==> src/rtl/api_spi_responder.sv <==
// -----------------------------------------------------------------------------
// api_spi_responder
//
// Extension-side endpoint of the API extension access port. Each access
// (cs held high by the initiator) becomes one 48-bit SPI mode-0 master frame
// to an off-chip register device: {opcode, address, data}, MSB first. When the
// frame is done, ready is raised and held until the initiator drops cs. This
// lets an SPI-attached peripheral sit in the API address space behind the
// normal wait/ready handshake.
//
// Parameters:
//   CLK_DIV      clk cycles per SCLK half-period (2..255)
//   READ_OPCODE  first frame byte for a read
//   WRITE_OPCODE first frame byte for a write
//
// Ports:
//   clk         system clock
//   reset       asynchronous reset, active low
//   cs          access request, held until ready is seen
//   we          1 = write, 0 = read (sampled with cs)
//   address     register address (sampled with cs)
//   write_data  write payload (sampled with cs)
//   read_data   read result, updated only by completed reads
//   ready       access complete
//   spi_sclk    SPI clock (mode 0, idles low)
//   spi_cs_n    SPI chip select, active low
//   spi_mosi    serial data out, MSB first
//   spi_miso    serial data in, MSB first
// -----------------------------------------------------------------------------
module api_spi_responder #(
    parameter int unsigned CLK_DIV      = 4,
    parameter logic [7:0]  READ_OPCODE  = 8'h03,
    parameter logic [7:0]  WRITE_OPCODE = 8'h02
) (
    input  logic        clk,
    input  logic        reset,
    input  logic        cs,
    input  logic        we,
    input  logic [7:0]  address,
    input  logic [31:0] write_data,
    output logic [31:0] read_data,
    output logic        ready,
    output logic        spi_sclk,
    output logic        spi_cs_n,
    output logic        spi_mosi,
    input  logic        spi_miso
);

    localparam logic [7:0] DIV_LAST = 8'(CLK_DIV - 1);
    localparam logic [5:0] BIT_LAST = 6'd47;

    typedef enum logic [2:0] {
        S_IDLE  = 3'd0,
        S_SETUP = 3'd1,
        S_SHIFT = 3'd2,
        S_HOLD  = 3'd3,
        S_DONE  = 3'd4,
        S_GAP   = 3'd5
    } state_t;

    state_t      state_q, state_d;
    logic [7:0]  div_ctr_q, div_ctr_d;
    logic [5:0]  bit_ctr_q, bit_ctr_d;
    logic [47:0] shreg_q, shreg_d;
    logic        we_q, we_d;
    logic [31:0] read_data_q, read_data_d;
    logic        ready_q, ready_d;
    logic        sclk_q, sclk_d;
    logic        cs_n_q, cs_n_d;
    logic        mosi_q, mosi_d;

    logic        div_last;
    logic [7:0]  opcode;

    assign div_last = (div_ctr_q == DIV_LAST);
    assign opcode   = we ? WRITE_OPCODE : READ_OPCODE;

    // State and datapath registers
    always_ff @(posedge clk or negedge reset) begin
        if (!reset) begin
            state_q     <= S_IDLE;
            div_ctr_q   <= 8'd0;
            bit_ctr_q   <= 6'd0;
            shreg_q     <= 48'd0;
            we_q        <= 1'b0;
            read_data_q <= 32'd0;
            ready_q     <= 1'b0;
            sclk_q      <= 1'b0;
            cs_n_q      <= 1'b1;
            mosi_q      <= 1'b0;
        end else begin
            state_q     <= state_d;
            div_ctr_q   <= div_ctr_d;
            bit_ctr_q   <= bit_ctr_d;
            shreg_q     <= shreg_d;
            we_q        <= we_d;
            read_data_q <= read_data_d;
            ready_q     <= ready_d;
            sclk_q      <= sclk_d;
            cs_n_q      <= cs_n_d;
            mosi_q      <= mosi_d;
        end
    end

    // Next-state logic
    always_comb begin
        state_d = state_q;
        case (state_q)
            S_IDLE:  if (cs)       state_d = S_SETUP;
            S_SETUP: if (div_last) state_d = S_SHIFT;
            // Leave SHIFT only at the end of the 48th high phase
            S_SHIFT: if (div_last && sclk_q && (bit_ctr_q == BIT_LAST)) state_d = S_HOLD;
            S_HOLD:  if (div_last) state_d = S_DONE;
            S_DONE:  if (!cs)      state_d = S_GAP;
            S_GAP:   if (div_last) state_d = S_IDLE;
            default:               state_d = S_IDLE;
        endcase
    end

    // Datapath and registered-output next values
    always_comb begin
        div_ctr_d   = 8'd0;
        bit_ctr_d   = bit_ctr_q;
        shreg_d     = shreg_q;
        we_d        = we_q;
        read_data_d = read_data_q;
        ready_d     = ready_q;
        sclk_d      = sclk_q;
        cs_n_d      = cs_n_q;
        mosi_d      = mosi_q;

        // Timed states share one divider that wraps every CLK_DIV cycles
        if ((state_q == S_SETUP) || (state_q == S_SHIFT) ||
            (state_q == S_HOLD)  || (state_q == S_GAP)) begin
            div_ctr_d = div_last ? 8'd0 : div_ctr_q + 8'd1;
        end

        case (state_q)
            S_IDLE: begin
                if (cs) begin
                    shreg_d   = {opcode, address, (we ? write_data : 32'd0)};
                    we_d      = we;
                    bit_ctr_d = 6'd0;
                    cs_n_d    = 1'b0;
                    mosi_d    = opcode[7];
                end
            end
            S_SHIFT: begin
                if (div_last) begin
                    if (!sclk_q) begin
                        // Rising SCLK: shift left, MISO enters at the LSB.
                        // After the shift, bit 47 already holds the next MOSI bit.
                        sclk_d  = 1'b1;
                        shreg_d = {shreg_q[46:0], spi_miso};
                    end else begin
                        sclk_d = 1'b0;
                        if (bit_ctr_q == BIT_LAST) begin
                            mosi_d = 1'b0;
                        end else begin
                            bit_ctr_d = bit_ctr_q + 6'd1;
                            mosi_d    = shreg_q[47];
                        end
                    end
                end
            end
            S_HOLD: begin
                if (div_last) begin
                    cs_n_d  = 1'b1;
                    ready_d = 1'b1;
                    // The last 32 sampled bits sit in the low word
                    if (!we_q) begin
                        read_data_d = shreg_q[31:0];
                    end
                end
            end
            S_DONE: begin
                if (!cs) begin
                    ready_d = 1'b0;
                end
            end
            default: begin
            end
        endcase
    end

    assign read_data = read_data_q;
    assign ready     = ready_q;
    assign spi_sclk  = sclk_q;
    assign spi_cs_n  = cs_n_q;
    assign spi_mosi  = mosi_q;

endmodule

==> config.mk <==
export PLATFORM = ihp-sg13g2
export DESIGN_NAME = api_spi_responder
export DESIGN_NICKNAME = d
export VERILOG_FILES = /design/src/rtl/api_spi_responder.sv
export SDC_FILE = /design/constraint.sdc
export NUM_CORES = 1
export LEC_CHECK = 0
export BUFFER_PORTS_ARGS = -buffer_cell sg13g2_buf_2
export CAP_MARGIN = 20
export CORE_MARGIN = 20
export CORE_UTILIZATION = 50
export CTS_CLUSTER_SIZE = 5
export DETAILED_ROUTE_END_ITERATION = 8
export PLACE_DENSITY = 0.84
export SLEW_MARGIN = 25
export SYNTH_ARGS = -nofsm -noshare
export SYNTH_HDL_FRONTEND = slang
export SYNTH_SLANG_ARGS = --single-unit
==> constraint.sdc <==
create_clock -name clk -period 1.3 [get_ports clk]
set_input_delay 0 -clock clk [delete_from_list [all_inputs] [get_ports clk]]
set_output_delay 0 -clock clk [all_outputs]
set_load 0.005 [all_outputs]
==> results of run 1 <==
cells by family after synthesis:
| logic type | Yosys count | share of synthesized area |
|---|---|---|
| simple gates | 114 | 0.112 |
| flops | 102 | 0.573 |
| buf+inv | 84 | 0.0736 |
| xor+xnor | 8 | 0.0133 |
| compound gates | 92 | 0.0996 |
| mux | 62 | 0.129 |
per-stage QoR:
| step | total power, mW | area, sq um | TNS (ns) | util | instances |
|---|---|---|---|---|---|
| final | 6.23 | 11300 | -1.16 | 0.670 | 672 |
| after global routing | 6.36 | 11300 | -3.73 | 0.670 | 672 |
| after CTS | 6.19 | 11000 | -0.00186 | 0.649 | 659 |
| after detailed placement | 4.38 | 9820 | -0.0186 | 0.581 | 586 |
| after global placement | 4.38 | 9820 | 0 | 0.581 | 586 |
| after floorplan | 4.28 | 8740 | -0.0222 | - | 462 |
flip-flops by register name (all words and copies together) (netlist names):
register / flops
shreg_q: 48
read_data: 32
div_ctr_q: 8
bit_ctr_q: 6
state_q: 3
ready: 1
spi_cs_n: 1
spi_mosi: 1
spi_sclk: 1
we_q: 1
power breakdown:
part	internal [mW]	switching, mW
Clock	0.997	0.807
Combinational	0.122	0.0937
Sequential	4.20	0.00392
Total	5.32	0.905
final cells by class:
cell class / instances / area (sq um) / share of cell area
clock buffer: 22 / 428 / 0.0378
clock inverter: 10 / 54.4 / 0.00481
inverter: 50 / 272 / 0.0240
multi-input combinational: 276 / 3110 / 0.275
sequential: 102 / 5000 / 0.442
timing repair buffer: 212 / 2450 / 0.217
routing by layer:
layer	wire length (um)	share of wire	up-vias	global-route usage
Metal1	-	-	2055	-
Metal2	10500	0.53	2046	0.212
Metal3	7890	0.40	207	0.119
Metal4	1260	0.064	2	0.00281
Metal5	3	0.00015	-	0
cells in the final DEF (no fill, tap or decap), types with 18 or more instances in the layout:
master          n
o21ai_1        68
nor2_1         18
mux2_1         62
buf_1          59
dlygate4sd3_1  42
buf_8          31
nand2_1        29
dfrbpq_1       99
nand3_1        41
buf_2          93
inv_1          60
how the worst max path moves through the flow:
stage,startpoint,slack [ns],cells after the start,to
6_report,div_ctr_q[6],-0.07,8,shreg_q[27]
5_1_grt,div_ctr_q[6],-0.11,8,shreg_q[23]
4_1_cts,div_ctr_q[4],-0.002,7,shreg_q[27]
3_5_place_dp,div_ctr_q[4],-0.009,7,shreg_q[3]
3_3_place_gp,div_ctr_q[4],0.03,7,shreg_q[10]
2_1_floorplan,div_ctr_q[4],-0.001,9,shreg_q[17]
worst max-delay path, stage by stage, from the launching register on:
cell	delay (ns)
dfrbpq_2	0.19
nor4_2	0.15
and4_1	0.20
a22oi_1	0.12
a21oi_2	0.13
buf_2	0.12
buf_8	0.09
buf_16	0.08
mux2_1	0.16
timing repair:
item                                    4_1_cts  5_1_grt
resized for setup                             3       33
setup buffers                                 0       12
hold buffers                                 41        1
pin swaps                                     1        7
endpoints found under the setup margin       16       73
hold endpoints to repair                     41        1
==> metrics.yaml, run 1 <==
maxSlewHeadroom: 0.877
wl_um: 19600
place_ws_ns: -0.00855
rows: 34
min_to: "shreg_q[0]"
synth_area_leaders: "dfrbpq_1, mux2_1, o21ai_1"
die_x_um: 172
n_fill_cell: 685
core_area_sq_mm: 0.0169
ys.flop_type: "dfrbpq_1"
place_hpwl_um: 12100
hp-start: "spi_miso"
gr-usage-all-layers: 0.0807
fin_nets: 704
setup.worst_path.start_class: "flip-flop"
clk_path_buf_depth: 2
dr.pass1.iters: 4
synthDistinctLibCells: 27
path_clk_slew_ns: 0.04
drv_fanout: 1
cts_tree: "built"
grt_max_degree: 17
routed_via_density: 6.41
synth_top_area_cell: "dfrbpq_1"
vias: 4310
violations: "fanout limit, setup timing"
cp_max_fo: 8
place_congestion: 0.474
whs_ns: 0.0217
layout-drive-gt1-share: 0.216
critical_path_arrival_ns: 1.59
clock_sinks: 102
dieArea_sq_mm: 0.0296
area_growth_pct: 29.7
insertion_delay_ns: 0.34
status: "finished with violations"
hold_violations: 0
antennaDiodeCount: 0
syn-cell-area_sq_mm: 0.00873
initial_utilization: 0.516
ant_nets: 0
max_freq_mhz: 731
worst_r2r_endpoint: "shreg_q[27]"
fin_crit_ns: 1.37
period_share: 1.05
syn_avg_cell_area_sq_um: 18.9
drc: 0
slew_viol_final: 0
n_tap_cell: 0
syn_inst: 462
leakagePower_nw: 457
r2r_start: "div_ctr_q[6]"
power.density_mw_per_mm2: 550
routedWlPerCell_um: 29.2
tightest_slew_ns: 0.307
vdd_drop_max_mv: 10.6
ys_warn_count: 1
synth-seq-cells: 102
cts_buffers: 17
synth.top_cells.by_count: "dfrbpq_1, o21ai_1, mux2_1"
portBuffers: 80
h-tree-depth: 4
critical_path_required_ns: 1.52
fin_ws_ns: -0.0685
finalClockSkew_ns: 0.00591
antenna_found_initial: 0
drtIter0Drc: 300
syn_nets: 507
min_path_type: "in2reg"
die_h_um: 172
ys_seq_area_frac: 0.573
min_path_cells: 4
yosys.area.top_type_share: 0.573
grt-ovfl-total: 0
r2r_slack_ns: -0.07
reg2reg_depth: 8
maxCapViolations: 0
crit_type: "reg2reg"
grt_pass1_wl_um: 27200
critPathCaptureType: "flip-flop"
setup_viol: 34
synth.most_common_cell: "dfrbpq_1"
grt_pass1_vias: 4145
clockRootBuffer: "buf_4"
rsz0062_at_grt: "yes"
io_pins: 81
Power figures use the tool's default switching activity.
==> run 2: changes to the inputs <==
GPL_ROUTABILITY_DRIVEN = 0   (was default)
SKIP_CTS_REPAIR_TIMING = 1   (was default)
==> run 2 against run 1 <==
Effect of this change: the flow still finishes with violations (fanout limit, setup timing); worst hold slack got worse by 0.0081 ns; final area fell by 0.58%; sequential share of layout area rose by 0.26 points; register-to-register slack improved by 0.04 ns; wire length fell by 4.9%; combinational power barely moved; flip-flop and latch count did not move; first-iteration DRC count fell by 2.0%; critical path depth fell by 1; core utilization fell by 0.39 points; final cell count fell by 0.74%.
==> metrics.yaml, run 2 (synthesis gave the netlist of run 1 again) <==
setup_tns_ns: -0.416  # was -1.16 ns
top_register: "shreg_q"  # unchanged
mostFrequentLayoutCells: "dfrbpq_1, buf_2, o21ai_1, mux2_1, inv_1"  # unchanged
gr-usage-all-layers: 0.0725  # was 0.0807
largest_reg_flops: 48  # unchanged
vdd_drop_max_mv: 5.78  # was 10.6 mV
drv_fanout: 1  # unchanged
wl_um: 18700  # was 19600 um
antennaDiodeCount: 0  # unchanged
cp_max_fo: 7  # was 8
setup_viol: 35  # was 34
max_freq_mhz: 753  # was 731 MHz
crit_start: "div_ctr_q[6]"  # unchanged
r2r_slack_ns: -0.03  # was -0.07 ns
hold_violations: 0  # unchanged
crit_type: "reg2reg"  # unchanged
grt_pass1_vias: 3845  # was 4145
drc: 0  # unchanged
setup.worst_path.start_class: "flip-flop"  # unchanged
core_area_sq_mm: 0.0169  # unchanged
antenna_found_initial: 0  # unchanged
clk_path_buf_depth: 2  # unchanged
leakagePower_nw: 460  # was 457 nW
critical_path_required_ns: 1.52  # about the same
rows: 34  # unchanged
fin_crit_ns: 1.33  # was 1.37 ns
layout-drive-gt1-share: 0.204  # was 0.216
rsz0062_at_grt: "yes"  # unchanged
clockRootBuffer: "buf_4"  # unchanged
io_pins: 81  # unchanged
violations: "fanout limit, setup timing"  # unchanged
ant_nets: 0  # unchanged
tightest_slew_ns: 0.308  # was 0.307 ns
maxCapViolations: 0  # unchanged
cts_buffers: 17  # unchanged
worst_r2r_endpoint: "read_data[23]"  # was shreg_q[27]
critical_path_arrival_ns: 1.54  # was 1.59 ns
power.density_mw_per_mm2: 552  # was 550 mW/mm^2
reg2reg_depth: 7  # was 8
n_tap_cell: 0  # unchanged
area_growth_pct: 29.0  # was 29.7%
status: "finished with violations"  # unchanged
fin_nets: 699  # was 704
portBuffers: 80  # unchanged
r2r_start: "div_ctr_q[6]"  # unchanged
initial_utilization: 0.516  # unchanged
min_to: "shreg_q[0]"  # unchanged
slew_viol_final: 0  # unchanged
worstPathCellList: "nor4_2 > and4_1 > buf_2 > nand4_1 > buf_4 > buf_8 > mux2_1"  # was nor4_2 > and4_1 > a22oi_1 > a21oi_2 > buf_2 > buf_8 > buf_16 > mux2_1
period_share: 1.02  # was 1.05
hp-start: "write_data[0]"  # was spi_miso
finish.utilization: 0.666  # was 0.670
clock_sinks: 102  # unchanged
die_x_um: 172  # unchanged
layout_commonest_cell: "dfrbpq_1"  # unchanged
h-tree-depth: 4  # unchanged
cpMaxStageDelayCell: "and4_1"  # unchanged
vias: 4171  # was 4310
fin_ws_ns: -0.0274  # was -0.0685 ns
routed_via_density: 6.25  # was 6.41
grt_pass1_wl_um: 24500  # was 27200 um
cts_tree: "built"  # unchanged
path_clk_slew_ns: 0.04  # about the same
routedWlPerCell_um: 28.0  # was 29.2 um
min_path_cells: 4  # unchanged
slowest_delay_ns: 0.20  # about the same
insertion_delay_ns: 0.34  # about the same
grt-ovfl-total: 0  # unchanged
place_hpwl_um: 12100  # unchanged
total_power_mw: 6.21  # was 6.23 mW
drtIter0Drc: 294  # was 300
dieArea_sq_mm: 0.0296  # unchanged
dr.pass1.iters: 4  # unchanged
grt_max_degree: 17  # unchanged
finalClockSkew_ns: 0.00493  # was 0.00591 ns
maxSlewHeadroom: 0.877  # about the same
min_path_type: "in2reg"  # unchanged
critPathCaptureType: "flip-flop"  # unchanged
die_h_um: 172  # unchanged
[run 2: changes by cell type in the layout (fill, tap and decap cells not counted)]
cell     delta
buf_8       -4
buf_4       +3
nand2_1     +4
nand2_2     -4
buf_16      +1
buf_2       -5
[run 2: worst max-delay path by stage]
stage / endpoint / slack [ns] / cells after the start
2_1_floorplan: shreg_q[17] / -0.001 / 9
3_3_place_gp: shreg_q[10] / 0.03 / 7
3_5_place_dp: shreg_q[3] / -0.009 / 7
4_1_cts: read_data[15] / -0.03 / 7
5_1_grt: shreg_q[13] / -0.10 / 7
6_report: read_data[23] / -0.03 / 7
[run 2: metrics by stage]
step	instance area, sq um	setup slack, ns	cells	hold WS (ns)
after detailed placement	9820	-0.00855	586	0.238
after global routing	11300	-0.101	667	0.0106
after CTS	10300	-0.0321	618	-0.0720
after global placement	9820	0.0283	586	0.237
after floorplan	8740	-0.00113	462	0.0970
final	11300	-0.0274	667	0.0137
[run 2: area by class of cell]
class | instances | area, sq um
Sequential cell | 102 | 5000
Clock inverter | 10 | 54.4
Timing Repair Buffer | 207 | 2400
Fill cell | 690 | 5650
Multi-Input combinational cell | 276 | 3090
Inverter | 50 | 272
Clock buffer | 22 | 428
[run 2: report_power, final]
part	switching, mW	internal (mW)
logic	0.0921	0.122
registers	0.00321	4.20
clock network	0.793	0.995
[run 2: worst max-delay path: cells and delay by family, from the launching register on]
family / cells / cell delay [ns]
buf+inv: 3 / 0.34
flops: 1 / 0.19
mux: 1 / 0.14
simple gates: 3 / 0.54
[run 2: per-layer routing]
metal | routed length [um] | GRT usage | up-vias
Metal4 | 1060 | 0 | 0
Metal2 | 10000 | 0.187 | 1966
Metal1 | - | - | 2048
Metal3 | 7580 | 0.112 | 157
Metal5 | 0 | 0 | -
==> run 3: changes to the inputs <==
CTS_BUF_LIST = sg13g2_buf_4   (was default)
==> run 3 against run 2 <==
Effect of this change: maximum frequency decreased by 0.58%; highest routed layer unchanged; clock skew up 0.0052 ns; worst setup slack worse by 0.0077 ns; final area shrank 3.8%; via count decreased by 7.0%; flip-flop and latch count is the same; final cell count down 2.1%; power shrank 10%; the run still ends with fanout limit, setup timing unresolved.
==> metrics.yaml, run 3 (synthesis gave the netlist of run 1 again) <==
status: "finished with violations"  # unchanged
violations: "fanout limit, setup timing"  # unchanged
area_growth_pct: 24.0  # was 29.0%
top_layer: "Metal4"  # unchanged
hp-start: "write_data[1]"  # was write_data[0]
setup_viol: 29  # was 35
worstPathCellList: "nor4_2 > and4_1 > a22oi_1 > a21oi_2 > buf_8 > buf_8 > mux2_1"  # was nor4_2 > and4_1 > buf_2 > nand4_1 > buf_4 > buf_8 > mux2_1
place_hpwl_um: 12100  # unchanged
metal3WireLength_um: 7120  # was 7580 um
portBuffers: 80  # unchanged
io_pins: 81  # unchanged
drtIter0Drc: 196  # was 294
grt-ovfl-total: 0  # unchanged
maxSlewHeadroom: 0.877  # about the same
routed_via_density: 5.94  # was 6.25
largest_reg_flops: 48  # unchanged
r2r_start: "div_ctr_q[3]"  # was div_ctr_q[6]
grt_pass1_vias: 3833  # was 3845
drc: 0  # unchanged
slew_viol_final: 0  # unchanged
path_clk_slew_ns: 0.06  # was 0.04 ns
mostFrequentLayoutCells: "dfrbpq_1, buf_2, o21ai_1, inv_1, mux2_1"  # was dfrbpq_1, buf_2, o21ai_1, mux2_1, inv_1
min_path_cells: 4  # unchanged
max_freq_mhz: 749  # was 753 MHz
place_inst: 586  # unchanged
insertion_delay_ns: 0.29  # was 0.34 ns
n_tap_cell: 0  # unchanged
antenna_found_initial: 0  # unchanged
wl_um: 16600  # was 18700 um
slowest_delay_ns: 0.20  # about the same
gr-usage-all-layers: 0.0710  # was 0.0725
h-tree-depth: 4  # unchanged
vias: 3880  # was 4171
fin_nets: 685  # was 699
rsz0062_at_grt: "yes"  # unchanged
final_cells: 653  # was 667
min_path_type: "in2reg"  # unchanged
fin_crit_ns: 1.34  # was 1.33 ns
cp_max_fo: 8  # was 7
clockRootBuffer: "buf_4"  # unchanged
period_share: 1.03  # was 1.02
cpMaxStageDelayCell: "and4_1"  # unchanged
r2r_slack_ns: -0.04  # was -0.03 ns
hold_violations: 0  # unchanged
initial_utilization: 0.516  # unchanged
cp_common_cell: "buf_8"
ant_nets: 0  # unchanged
grt_pass1_wl_um: 24100  # was 24500 um
clock_sinks: 102  # unchanged
top_register: "shreg_q"  # unchanged
rows: 34  # unchanged
antennaDiodeCount: 0  # unchanged
die_h_um: 172  # unchanged
finish.utilization: 0.640  # was 0.666
leakagePower_nw: 469  # was 460 nW
power.density_mw_per_mm2: 516  # was 552 mW/mm^2
dieArea_sq_mm: 0.0296  # unchanged
critical_path_required_ns: 1.47  # was 1.52 ns
route.metal4.wl_um: 609  # was 1060 um
cts_tree: "built"  # unchanged
die_x_um: 172  # unchanged
tightest_slew_ns: 0.310  # was 0.308 ns
crit_type: "reg2reg"  # unchanged
dr.pass1.iters: 6  # was 4
layout_commonest_cell: "dfrbpq_1"  # unchanged
critPathCaptureType: "flip-flop"  # unchanged
maxCapViolations: 0  # unchanged
clk_path_buf_depth: 2  # unchanged
routedWlPerCell_um: 25.4  # was 28.0 um
reg2reg_depth: 7  # unchanged
layout-drive-gt1-share: 0.204  # about the same
vdd_drop_max_mv: 6.22  # was 5.78 mV
cts_buffers: 17  # unchanged
setup.worst_path.start_class: "flip-flop"  # unchanged
grt_max_degree: 17  # unchanged
drt-metal2-wl_um: 8870  # was 10000 um
core_area_sq_mm: 0.0169  # unchanged
fin_ws_ns: -0.0350  # was -0.0274 ns
min_to: "shreg_q[1]"  # was shreg_q[0]
finalClockSkew_ns: 0.0101  # was 0.00493 ns
drv_fanout: 1  # unchanged
critical_path_arrival_ns: 1.51  # was 1.54 ns
worst_r2r_endpoint: "shreg_q[13]"  # was read_data[23]
run 3: how the worst max path moves through the flow:
stage / startpoint / endpoint
2_1_floorplan: div_ctr_q[4] / shreg_q[17]
3_3_place_gp: div_ctr_q[4] / shreg_q[10]
3_5_place_dp: div_ctr_q[4] / shreg_q[3]
4_1_cts: div_ctr_q[4] / read_data[15]
5_1_grt: div_ctr_q[3] / shreg_q[13]
6_report: div_ctr_q[3] / shreg_q[13]
run 3: layer usage:
| metal | track usage | vias up |
|---|---|---|
| Metal2 | 0.179 | 1773 |
| Metal4 | 0 | 0 |
| Metal5 | 0 | - |
| Metal3 | 0.112 | 93 |
| Metal1 | - | 2014 |
run 3: worst max-delay path: cells and delay by family, from the launching register on:
kind                   cells  cell delay (ns)
and+or+nand+nor            2             0.36
AOI/OAI and AO/OA          2             0.29
buffers and inverters      2             0.22
DFF                        1             0.19
muxes                      1             0.16
run 3: stage by stage:
step | power [mW] | TNS, ns | setup slack [ns] | hold slack, ns | instance area (sq um)
final | 5.59 | -0.498 | -0.0350 | 0.00903 | 10800
after global routing | 5.72 | -3.18 | -0.0991 | -0.000666 | 10800
after CTS | 5.54 | -0.236 | -0.0292 | -0.0342 | 10100
after detailed placement | 4.38 | -0.0186 | -0.00855 | 0.238 | 9820
after global placement | 4.38 | 0 | 0.0283 | 0.237 | 9820
after floorplan | 4.28 | -0.0222 | -0.00113 | 0.0970 | 8740
run 3: layout make-up:
type | count | area [sq um]
Clock buffer | 17 | 247
Inverter | 50 | 272
Multi-Input combinational cell | 276 | 3090
Fill cell | 747 | 6080
Sequential cell | 102 | 5000
Timing Repair Buffer | 193 | 2130
Clock inverter | 15 | 81.6
run 3: power breakdown:
part           switching, mW  internal (mW)  total, mW
sequential           0.00341           4.19       4.19
clock                  0.694          0.514       1.21
combinational         0.0857          0.101      0.187
total                  0.783           4.80       5.59
